==> config.mk <==
export PLATFORM = asap7
export DESIGN_NAME = rca_arbiter
export DESIGN_NICKNAME = d
export VERILOG_FILES = /design/src/rtl/rca_arb_pkg.sv /design/src/rtl/rca_arbiter_rr.sv /design/src/rtl/rca_arbiter.sv
export SDC_FILE = /design/constraint.sdc
export NUM_CORES = 1
export LEC_CHECK = 0
export ABC_AREA = 1
export BUFFER_PORTS_ARGS = -buffer_cell BUFx2_ASAP7_75t_R
export CORE_ASPECT_RATIO = 1.4
export CORE_MARGIN = 1.2
export CORE_UTILIZATION = 44
export CORNER = WC
export DETAILED_ROUTE_END_ITERATION = 16
export MAX_ROUTING_LAYER = M5
export PLACE_DENSITY = 0.83
export SETUP_SLACK_MARGIN = 20.0
export SLEW_MARGIN = 30
export SYNTH_ARGS = -nofsm -noshare
export SYNTH_HDL_FRONTEND = slang
export SYNTH_SLANG_ARGS = --single-unit
export TNS_END_PERCENT = 10
==> constraint.sdc <==
# times in ps, capacitances in fF
create_clock -name clk -period 1565 [get_ports clk]
set_input_delay 0 -clock clk [delete_from_list [all_inputs] [get_ports clk]]
set_output_delay 0 -clock clk [all_outputs]
set_load 0.5 [all_outputs]
==> src/rtl/rca_arb_pkg.sv <==
// Shared types and helpers for the round-robin ripple-carry-adder arbiter.
// Holds the FSM encoding, statistics width and the round-robin search function.
package rca_arb_pkg;

   typedef enum logic [1:0] {
      IDLE = 2'd0,
      WAIT = 2'd1,
      RESP = 2'd2
   } arb_state_t;

   localparam int STAT_W  = 16;
   localparam int MAX_REQ = 8;

   // First set bit of mask searching upward from last+1 with wrap at n.
   // Returns last unchanged when mask is empty; callers qualify with |mask.
   function automatic logic [2:0] next_rr(input logic [2:0]         last,
                                          input logic [MAX_REQ-1:0] mask,
                                          input int                 n);
      logic [2:0] pick;
      logic [2:0] idx;
      pick = last;
      for (int k = MAX_REQ; k >= 1; k--) begin
         if (k <= n) begin
            idx = 3'((int'(last) + k) % n);
            if (mask[idx]) pick = idx;
         end
      end
      return pick;
   endfunction

endpackage

==> src/rtl/rca_arbiter_rr.sv <==
// Combinational round-robin pick: one-hot grant and index of the first
// requester after i_last (with wrap) whose request bit is set.
module rr_arbiter
   import rca_arb_pkg::*;
#(
   parameter int N_REQ = 4,
   parameter int IW    = 2
)(
   input  logic [N_REQ-1:0] i_req,
   input  logic [IW-1:0]    i_last,
   output logic [N_REQ-1:0] o_gnt,
   output logic [IW-1:0]    o_idx,
   output logic             o_any
);

   logic [MAX_REQ-1:0] w_mask;

   always_comb begin
      w_mask             = '0;
      w_mask[N_REQ-1:0]  = i_req;
      o_any              = |i_req;
      o_idx              = IW'(next_rr(3'(i_last), w_mask, N_REQ));
      o_gnt              = o_any ? (N_REQ'(1) << o_idx) : '0;
   end

endmodule

==> src/rtl/rca_arbiter.sv <==
// Round-robin arbiter sharing one external ripple-carry adder among N_REQ requesters.
// Optional per-requester grant counters are built when RCA_ARB_STATS_EN is defined.
module rca_arbiter
   import rca_arb_pkg::*;
#(
   parameter int DWIDTH  = 32,
   parameter int N_REQ   = 4,
   parameter int RCA_LAT = 1
)(
   input  logic                      clk,
   input  logic                      rst,
   input  logic [N_REQ-1:0]          req_valid,
   output logic [N_REQ-1:0]          req_ready,
   input  logic [N_REQ*DWIDTH-1:0]   req_a,
   input  logic [N_REQ*DWIDTH-1:0]   req_b,
   input  logic [N_REQ-1:0]          req_cin,
   output logic [N_REQ-1:0]          resp_valid,
   input  logic [N_REQ-1:0]          resp_ready,
   output logic [DWIDTH-1:0]         resp_res,
   output logic                      resp_cout,
   output logic [$clog2(N_REQ)-1:0]  resp_id,
   output logic [DWIDTH-1:0]         rca_a,
   output logic [DWIDTH-1:0]         rca_b,
   output logic                      rca_cin,
   output logic [1:0]                dbg_state,
   input  logic [DWIDTH-1:0]         rca_res,
   input  logic                      rca_cout
`ifdef RCA_ARB_STATS_EN
   ,
   input  logic                      stat_clr,
   output logic [N_REQ*STAT_W-1:0]   stat_grant_cnt
`endif
);

   localparam int IW = $clog2(N_REQ);

   // Handshakes: a transfer happens on a rising edge where valid and ready are
   // both high; valid never waits on ready, ready may depend on valid.
   arb_state_t          r_state;
   arb_state_t          w_next;
   logic [IW-1:0]       r_last;
   logic [IW-1:0]       r_gid;
   logic [3:0]          r_cnt;
   logic [DWIDTH-1:0]   r_a;
   logic [DWIDTH-1:0]   r_b;
   logic                r_cin;
   logic [DWIDTH-1:0]   r_res;
   logic                r_cout;
   logic [IW-1:0]       r_id;

   logic [N_REQ-1:0]    w_gnt;
   logic [IW-1:0]       w_idx;
   logic                w_any;
   logic                w_accept;
   logic                w_resp_hs;

   rr_arbiter #(
      .N_REQ (N_REQ),
      .IW    (IW)
   ) u_rr (
      .i_req  (req_valid),
      .i_last (r_last),
      .o_gnt  (w_gnt),
      .o_idx  (w_idx),
      .o_any  (w_any)
   );

   always_comb begin
      w_next     = r_state;
      req_ready  = '0;
      resp_valid = '0;
      w_accept   = 1'b0;
      w_resp_hs  = 1'b0;
      case (r_state)
         IDLE: begin
            // Gated by rst so the accept strobe is silent while reset is held.
            if (w_any && !rst) begin
               req_ready = w_gnt;
               w_accept  = 1'b1;
               w_next    = WAIT;
            end
         end
         WAIT: begin
            if (r_cnt == 4'd1) w_next = RESP;
         end
         RESP: begin
            resp_valid = N_REQ'(1) << r_gid;
            if (resp_ready[r_gid]) begin
               w_resp_hs = 1'b1;
               w_next    = IDLE;
            end
         end
         default: w_next = IDLE;
      endcase
   end

   always_ff @(posedge clk or posedge rst) begin
      if (rst) r_state <= IDLE;
      else     r_state <= w_next;
   end

   always_ff @(posedge clk or posedge rst) begin
      if (rst) begin
         r_last <= IW'(N_REQ - 1);
         r_gid  <= '0;
         r_cnt  <= '0;
         r_a    <= '0;
         r_b    <= '0;
         r_cin  <= 1'b0;
         r_res  <= '0;
         r_cout <= 1'b0;
         r_id   <= '0;
      end else begin
         case (r_state)
            IDLE: begin
               if (w_accept) begin
                  r_a   <= req_a[w_idx*DWIDTH +: DWIDTH];
                  r_b   <= req_b[w_idx*DWIDTH +: DWIDTH];
                  r_cin <= req_cin[w_idx];
                  r_gid <= w_idx;
                  r_cnt <= 4'(RCA_LAT);
               end
            end
            WAIT: begin
               r_cnt <= r_cnt - 4'd1;
               if (r_cnt == 4'd1) begin
                  r_res  <= rca_res;
                  r_cout <= rca_cout;
                  r_id   <= r_gid;
               end
            end
            RESP: begin
               if (w_resp_hs) r_last <= r_gid;
            end
            default: ;
         endcase
      end
   end

   assign rca_a     = r_a;
   assign rca_b     = r_b;
   assign rca_cin   = r_cin;
   assign resp_res  = r_res;
   assign resp_cout = r_cout;
   assign resp_id   = r_id;
   assign dbg_state = r_state;

`ifdef RCA_ARB_STATS_EN
   for (genvar gi = 0; gi < N_REQ; gi++) begin : g_stat
      logic [STAT_W-1:0] r_stat;
      always_ff @(posedge clk or posedge rst) begin
         if (rst)
            r_stat <= '0;
         else if (stat_clr)
            r_stat <= '0;
         else if (w_accept && (w_idx == IW'(gi)) && (r_stat != '1))
            r_stat <= r_stat + STAT_W'(1);
      end
      assign stat_grant_cnt[gi*STAT_W +: STAT_W] = r_stat;
   end
`endif

endmodule
; ---- Word level (Yosys, flattened, before mapping)
; Index checks and enable logic that the tools add are counted.
[totals]
regBits = 110
input_bits = 303
out_inout_bits = 110
wordCells = 80
[classes]
add_sub_neg = 5
order_cmp = 6
eq_ne = 7
shifts = 4
n_mux = 30
n_bitwise = 4
n_reduce_logical = 14
[op_table]
columns = operator, n
row1 = $shiftx A128 B8 Y32, 2
row2 = $mux W4, 5
row3 = $lt A3 B4 Y1 const B, 4
row4 = $mux W2, 7
row5 = $bmux W1 S3, 4
row6 = $mux W1, 10
row7 = $ne A2 B2 Y1 const B, 4
row8 = $pmux W4 S2, 1
row9 = $reduce_and A2 Y1, 4
row10 = $reduce_or A2 Y1, 4
row11 = $shl A1 B2 Y4 const A, 2
row12 = $lt A2 B3 Y1 const B, 2
row13 = $pmux W2 S3, 1
row14 = $add A2 B1 Y2 const B, 2
row15 = $add A2 B2 Y2 const B, 2
row16 = $and A1 B1 Y1 const A, 4
row17 = $bmux W1 S2, 2
row18 = $eq A4 B1 Y1 const B, 1
row19 = $reduce_or A4 Y1, 1
row20 = $sub A4 B1 Y4 const B, 1
row21 = $reduce_and A3 Y1, 1
row22 = $eq A2 B1 Y1 const B, 1
row23 = $eq A2 B2 Y1 const B, 1
row24 = $logic_not A2 Y1, 1
row25 = other kinds (3), 3

; ---- Logic depth before layout (Yosys ltp)
; Gate-level depths: netlist (run 1).
[logic_depth]
depth_word = 13
mapped_depth = 12
mapped_depth_nobuf = 10

; ---- Modules after synthesis
; Synthesis (run 1) repeated with hierarchy kept, for this count alone.
[unflattened]
cells_unflattened = 994
area_unflattened_um2 = 127.721
[modules_own_cells]
columns = module, instances, cells_per_inst, area_per_inst_um2, seq_area_each_um2
row1 = rca_arbiter, 1, 956, 123.405, 41.699
row2 = rr_arbiter, 1, 38, 4.316, 0.000

; ---- Worst setup path after synthesis (run 1)
; Ideal clock, no wire load.
[synth_path]
path_type = input to register
start = input rst
end = register r_a[30], in the netlist rca_a[30]
setup_ps = 35.7
t_arrival_ps = 941.9
required_time_ps = 1529.3
setup_slack_ps = 587.4
stages = 9
n_path_buf = 1
path_cell_list = INVx1 OA21x2 NAND2x1 INVx1 NAND3x1 BUFx2 AOI21x1 AOI21x1 NAND2x1
[synth_between]
elab_chain_len = 5
[synth_rtl]
columns = element, line
row1 = start: declaration, rca_arbiter.sv:11  ; input logic rst,
row2 = $logic_not A1 Y1 (no line), n/a
row3 = $logic_and A1 B1 Y1, rca_arbiter.sv:77  ; if (w_any && !rst) begin
row4 = $mux W1, rca_arbiter.sv:77
row5 = $mux W1, rca_arbiter.sv:74  ; case (r_state)
row6 = $reduce_and A2 Y1 (no line), n/a
row7 = end signal: assignment, rca_arbiter.sv:117  ; r_a <= req_a[w_idx*DWIDTH +: DWIDTH];
row8 = end: declaration, rca_arbiter.sv:44  ; logic [DWIDTH-1:0] r_a;
; Every way passes these cells.
; A chain may end at the register's enable or synchronous reset.

; ---- Worst setup path after layout (run 1)
[layout_path]
start = register r_last[0]
end = register r_b[29], in the netlist rca_b[29]
[layout_between]
elab_chain_len = 10
elab_cells_between_ends = 25
classes_between = add/sub: 4 / shift: 1 / mux: 12 / bitwise: 4 / reduce/logical: 4
[layout_rtl]
columns = element, line
row1 = start: declaration, rca_arbiter.sv:41  ; logic [IW-1:0] r_last;
row2 = start signal: assignment, rca_arbiter.sv:104  ; r_last <= IW'(N_REQ - 1);
row3 = start signal: assignment, rca_arbiter.sv:133  ; if (w_resp_hs) r_last <= r_gid;
row4 = $add A2 B1 Y2, rca_arb_pkg.sv:24  ; idx = 3'((int'(last) + k) % n);
row5 = $reduce_or A2 Y1 (no line), n/a
row6 = $and A1 B1 Y1 (no line), n/a
row7 = $bmux W1 S3, rca_arb_pkg.sv:25  ; if (mask[idx]) pick = idx;
row8 = $mux W1 (not written as such), rca_arb_pkg.sv:25
row9 = $mux W2 (3 in series), rca_arb_pkg.sv:25
row10 = $mux W2 *, rca_arb_pkg.sv:25
row11 = $shiftx A128 B8 Y32 *, rca_arbiter.sv:118  ; r_b <= req_b[w_idx*DWIDTH +: DWIDTH];
row12 = end signal: assignment, rca_arbiter.sv:118
row13 = end: declaration, rca_arbiter.sv:45  ; logic [DWIDTH-1:0] r_b;
; Every way passes the cells marked *; elsewhere a longest branch is shown, timed or not. The select of a mux whose other input is x is not followed.

==> flow_summary.json, run 1 <==
{
  "drive_gt1_share_pct": 53.6,
  "synth_compound_area_share_pct": 29.9,
  "cts_tree": "built",
  "clk_latency_ps": 111,
  "post-dp-hpwl_um": 3000,
  "slew_headroom_pct": 27.4,
  "reg2reg_to": "rca_b[29]$_DFFE_PP0P_",
  "ir_drop_v": 0.00218,
  "drv_cap": 0,
  "multi_input_area_um2": 71.2,
  "synth_top_area_share_pct": 31.3,
  "nets": 2649,
  "fmax_mhz": 1210,
  "clkTransAtPathRegs_ps": 63,
  "p_leak_uw": 2.45,
  "portBuffers": 412,
  "num_rows": 75,
  "status": "completed",
  "ys_types": 28,
  "rrSetupSlack_ps": 741,
  "grt_overflow_total": 0,
  "crit_path_max_fanout": 24,
  "ant_nets": 0,
  "yosys_warnings": 1,
  "slowest_delay_ps": 146,
  "pre_cts_ws_ps": 839,
  "areaGrowthSynthToFinish_pct": 69.0,
  "cts.sinks": 110,
  "holdWs_ps": 7.11,
  "worstReg2RegStart": "r_last[0]$_DFFE_PP1P_",
  "period_minus_slack_ps": 824,
  "seq_area_frac_synth_pct": 31.3,
  "synth.largest_area_cell": "DFFASRHQNx1",
  "pin_count": 413,
  "drt-pass1-iter-count": 4,
  "setup_viol": 0,
  "crit_family": "buffers and inverters",
  "synth_comb_area_leader": "compound AO/OA/AOI/OAI gates",
  "synth_xor_area_share_pct": 0.361,
  "cts_resized": 0,
  "seqCellArea_um2": 41.7,
  "cp.required_ps": 1647,
  "ys_seq_elements": 110,
  "postSynthAreaPerCell_um2": 0.115,
  "routabilityCongestion": 0.614,
  "hold_viol": 0,
  "die_x_um": 17.1,
  "endpoint_kind": "flip-flop",
  "mostFrequentLayoutCells": "BUFx2, INVx1, AOI21x1, DFFASRHQNx1, TIEHIx1",
  "path_cells": "BUFx3 -> XNOR2x2 -> OAI21x1 -> NAND2x2 -> AOI21x1 -> NAND2x1 -> BUFx3 -> BUFx12f -> AO21x1 -> BUFx2 -> AOI21x1 -> BUFx2 -> AOI21x1 -> BUFx2 -> BUFx2",
  "grt_util_all_layers_pct": 17.8,
  "rsz0062_at_grt": "no",
  "dieArea_um2": 393,
  "total_power_uw": 877,
  "slowest_stage": "DFFASRHQNx1",
  "worst_path_most_repeated_cell": "BUFx2",
  "postPlaceCellArea_um2": 169,
  "async_flop_share_pct": 100,
  "finalCritPeriodShare_pct": 52.6,
  "cellPowerDensity_mw_per_mm2": 3890,
  "grt_pass1_vias": 13370,
  "critPathKind": "reg2reg",
  "start_kind": "flip-flop",
  "mostFrequentLayoutCell": "BUFx2",
  "stdcell_area_um2": 225,
  "cts-root-buf": "BUFx4",
  "yosys.area_share.simple_pct": 23.3,
  "grt_start_max_net_pins": 71,
  "synth.area.top_cells": "DFFASRHQNx1, AOI21x1, INVx1, NOR3x1, AO21x1",
  "critical_path_arrival_ps": 905,
  "final_max_slew_viol_count": 0,
  "core_um2": 296,
  "wl_per_cell_um": 2.24,
  "drtIter0Drc": 300,
  "die_y_um": 23.0,
  "ys.flop_type": "DFFASRHQNx1",
  "synth-adder-area-share_pct": 0,
  "skew_ps": 10.9,
  "worst_slack_ps": 741,
  "path_buf_inv": 7,
  "hold_path.class": "in2async",
  "cts_buffer_depth": 2,
  "fillers": 1084,
  "viasPerCell": 6.40,
  "start_util_pct": 45.0,
  "reg2regPathDepth": 15,
  "routed_wl_um": 5590,
  "cts_inserted_buffers": 9,
  "ctsHtreeMaxLevel": 3,
  "num_antenna_cells": 0,
  "synth_cells": 1154,
  "grt_pass1_wl_um": 6950,
  "num_vias": 16018,
  "tightest_slew_ps": 232,
  "drc": 0,
  "fin_setup_tns_ps": 0,
  "syn_area_um2": 133
}
==> registers in the layout (all words and copies together) (netlist names) <==
register   flops
dbg_state      2
r_cnt          4
r_gid          2
r_last         2
rca_a         32
rca_b         32
rca_cin        1
resp_cout      1
resp_id        2
resp_res      32
==> area by class of cell <==
cell class	count	share of cell area, %
tie cells	110	2.14
clock buffers	9	0.408
flip-flops and latches	110	18.5
repair buffers	1153	38.9
clock inverters	7	0.686
inverters	296	5.77
multi-input cells	666	31.6
well taps	150	1.94
==> worst max path at each step <==
stage                          start                     to  slack (ps)  cells after the start
2_1_floorplan                    rst  rca_a[30]$_DFFE_PP0P_         587                      9
3_3_place_gp   r_last[0]$_DFFE_PP1P_  rca_a[11]$_DFFE_PP0P_         730                     10
3_5_place_dp   r_last[0]$_DFFE_PP1P_  rca_b[17]$_DFFE_PP0P_         839                     10
4_1_cts        r_last[0]$_DFFE_PP1P_  rca_a[20]$_DFFE_PP0P_         798                     14
5_1_grt        r_last[0]$_DFFE_PP1P_  rca_b[17]$_DFFE_PP0P_         728                     13
6_report       r_last[0]$_DFFE_PP1P_  rca_b[29]$_DFFE_PP0P_         741                     15
==> power by group <==
| group | total, µW | internal [µW] | leakage [µW] | switching, µW |
|---|---|---|---|---|
| clock network | 40.5 | 11.9 | 0.0331 | 28.6 |
| registers | 133 | 115 | 0.272 | 17.8 |
| logic | 703 | 332 | 2.14 | 369 |
| total | 877 | 460 | 2.45 | 415 |
==> per-layer routing <==
layer	up-vias	wire [µm]	global-route usage, %
M1	5856	-	-
M2	8140	1510	26.0
M3	1646	2910	29.2
M4	376	728	4.53
M5	0	454	7.22
M6	0	0	-
M7	-	0	-
==> worst min-delay path, stage by stage <==
cell   delay (ps)
BUFx2          23
BUFx2          26
BUFx2          26
BUFx2          30
INVx4          16
BUFx2          48
==> cell usage after synthesis, types with 2 or more instances <==
master	instances
BUFx3	7
DFFASRHQNx1	110
BUFx12f	2
AOI211x1	2
NAND2x2	3
AOI21x1	184
OR3x1	18
BUFx6f	11
AND2x2	69
AND3x1	42
NAND2x1	35
INVx1	296
BUFx4	3
NOR2x1	63
AO21x1	98
NOR2x2	3
NAND3x1	6
XOR2x2	2
NOR3x1	56
OAI21x1	69
OA21x2	12
BUFx2	57
==> cell families (layout without fill, tap and decap cells) <==
kind of cell    Yosys count  in the layout
xor+xnor                  3              3
simple gates            297            297
other cells               1            110
compound gates          366            366
buf+inv                 377           1465
flops                   110            110
==> stage by stage <==
stage,utilization (%),std cells
2_1_floorplan,-,1263
3_3_place_gp,56.3,1762
3_5_place_dp,57.0,1777
4_1_cts,66.7,2153
5_1_grt,76.0,2501
6_report,76.0,2501
==> timing repair <==
action | 4_1_cts | 5_1_grt
setup buffers | 0 | 0
hold buffers | 360 | 336
hold endpoints to repair | 129 | 80
(Power assumes the default switching activity.)
==> run 2: changes to the inputs <==
Clock period 1565 ps to 805 ps, I/O delays scaled along.
==> run 2 against run 1 <==
  * Clock-buffer cell count increased by 1
  * Combinational power is 85% higher
  * Register-to-register slack lost 720 ps
  * Hold slack better by 1.2 ps
  * Maximum frequency rose by 5.5%
  * Clock power increased by 90%
  * Critical path depth decreased by 1
  * Total power grew 86%
  * Routed wire length shrank 0.23%
  * Final area about the same
  * Largest power group unchanged
==> flow_summary.json, run 2 (synthesis gave the netlist of run 1 again) <==
{
  "drt-pass1-iter-count": 4,
  "hold_path.class": "in2reg",
  "reg2regPathDepth": 14,
  "cellPowerDensity_mw_per_mm2": 7240,
  "hold_viol": 0,
  "portBuffers": 412,
  "nets": 2667,
  "drc": 0,
  "worst_path_most_repeated_cell": "BUFx2",
  "ir_drop_v": 0.00389,
  "crit_path_max_fanout": 52,
  "ant_nets": 0,
  "cts_inserted_buffers": 9,
  "slowest_stage": "DFFASRHQNx1",
  "slew_headroom_pct": 19.1,
  "cp-startpoint": "r_last[0]$_DFFE_PP1P_",
  "cts-root-buf": "BUFx4",
  "final_max_slew_viol_count": 0,
  "status": "completed",
  "grt_util_all_layers_pct": 17.8,
  "cts.sinks": 110,
  "wl_per_cell_um": 2.22,
  "dieArea_um2": 393,
  "skew_ps": 9.71,
  "reg2reg_to": "rca_a[11]$_DFFE_PP0P_",
  "grt_start_max_net_pins": 72,
  "mostFrequentLayoutCells": "BUFx2, INVx1, AOI21x1, DFFASRHQNx1, TIEHIx1",
  "hold_path_depth": 6,
  "tightest_slew_ps": 259,
  "drive_gt1_share_pct": 54.0,
  "cts_tree": "built",
  "num_vias": 16166,
  "rsz0062_at_grt": "no",
  "num_antenna_cells": 0,
  "grt_pass1_wl_um": 6960,
  "grt_pass1_vias": 13604,
  "dp.cells": 1778,
  "crit_end": "rca_a[11]$_DFFE_PP0P_",
  "routed_wl_um": 5580,
  "finalCritPeriodShare_pct": 97.0,
  "clk_latency_ps": 107,
  "grt_overflow_total": 0,
  "start_util_pct": 45.0,
  "areaGrowthSynthToFinish_pct": 69.0,
  "fillers": 1095,
  "drv_cap": 0,
  "critPathKind": "reg2reg",
  "postLayoutCoreUtil_pct": 76.0,
  "path_cells": "BUFx2 -> XOR2x2 -> OAI21x1 -> NAND2x1 -> AOI21x1 -> NAND2x1 -> BUFx6f -> AO21x1 -> BUFx2 -> AOI21x1 -> BUFx2 -> AOI21x1 -> BUFx2 -> BUFx2",
  "slowest_delay_ps": 139,
  "cp.required_ps": 886,
  "start_kind": "flip-flop",
  "die_x_um": 17.1,
  "fin_setup_tns_ps": 0,
  "viasPerCell": 6.42,
  "rrSetupSlack_ps": 24,
  "die_y_um": 23.0,
  "pin_count": 413,
  "routabilityCongestion": 0.657,
  "endpoint_kind": "flip-flop",
  "critical_path_arrival_ps": 862,
  "fmax_mhz": 1280,
  "core_um2": 296,
  "mostFrequentLayoutCell": "BUFx2",
  "period_minus_slack_ps": 781,
  "worstReg2RegStart": "r_last[0]$_DFFE_PP1P_",
  "cts_buffer_depth": 2,
  "num_rows": 75,
  "ctsHtreeMaxLevel": 3,
  "post-dp-hpwl_um": 2980,
  "fin_cells": 2519,
  "clkTransAtPathRegs_ps": 58,
  "setup_viol": 0,
  "p_leak_uw": 2.42,
  "drtIter0Drc": 321
}
run 2: cell types whose count changed in the layout (fill, tap and decap cells not counted), sizes merged:
cell,before,now
CKINVDC,3,4
BUF,1162,1181
INV,300,298
run 2: final cells by class:
class,instances,area (µm²),share of cell area [%]
repair buffers,1171,87.5,38.8
tie cells,110,4.81,2.14
clock buffers,10,1.12,0.498
multi-input cells,666,71.2,31.6
flip-flops and latches,110,41.7,18.5
clock inverters,6,1.50,0.667
well taps,150,4.37,1.94
inverters,296,13.0,5.77
run 2: power breakdown:
part	internal [µW]	switching, µW	total [µW]
logic	587	707	1300
clock network	25.6	51.4	77.0
registers	224	34.5	259
run 2: worst min-delay path by stage:
stage | end | startpoint
6_report | resp_res[11]$_DFFE_PP0P_ | rca_res[11]
3_5_place_dp | rca_b[21]$_DFFE_PP0P_ | rst
3_3_place_gp | rca_b[21]$_DFFE_PP0P_ | rst
2_1_floorplan | resp_cout$_DFFE_PP0P_ | rca_cout
5_1_grt | rca_b[12]$_DFFE_PP0P_ | req_b[12]
4_1_cts | rca_a[3]$_DFFE_PP0P_ | req_a[35]
run 2: worst max-delay path, delay by kind of cell, from the launching register on:
kind / cells / cell delay, ps
compound gates: 5 / 148
xor+xnor: 1 / 62
buf+inv: 6 / 257
flops: 1 / 139
simple gates: 2 / 121
run 2: layer usage:
metal / up-vias / GRT usage, % / part of all wire [%] / wire length (µm)
M7: - / - / 0 / 0
M6: 0 / - / 0 / 0
M5: 0 / 6.44 / 8.3 / 466
M4: 356 / 4.57 / 13 / 721
M3: 1701 / 29.4 / 52 / 2900
M2: 8217 / 26.0 / 27 / 1490
M1: 5892 / - / - / -
run 2: stage by stage:
step / instance area [µm²] / worst slack (ps) / total power [µW] / hold slack, ps
finish: 225 / 23.9 / 1630 / 8.28
CTS: 198 / 23.9 / 1410 / -60.0
detailed placement: 169 / 103 / 1220 / 41.8
global placement: 168 / 118 / 1200 / 40.4
global route: 225 / 1.75 / 1680 / 1.23
floorplan: 138 / 145 / 1090 / 27.1
run 2: repair_timing:
item / in CTS / in global routing
endpoints found under the hold margin: 140 / 68
setup endpoints to repair: 0 / 34
setup buffers: 0 / 3
hold buffers: 362 / 356
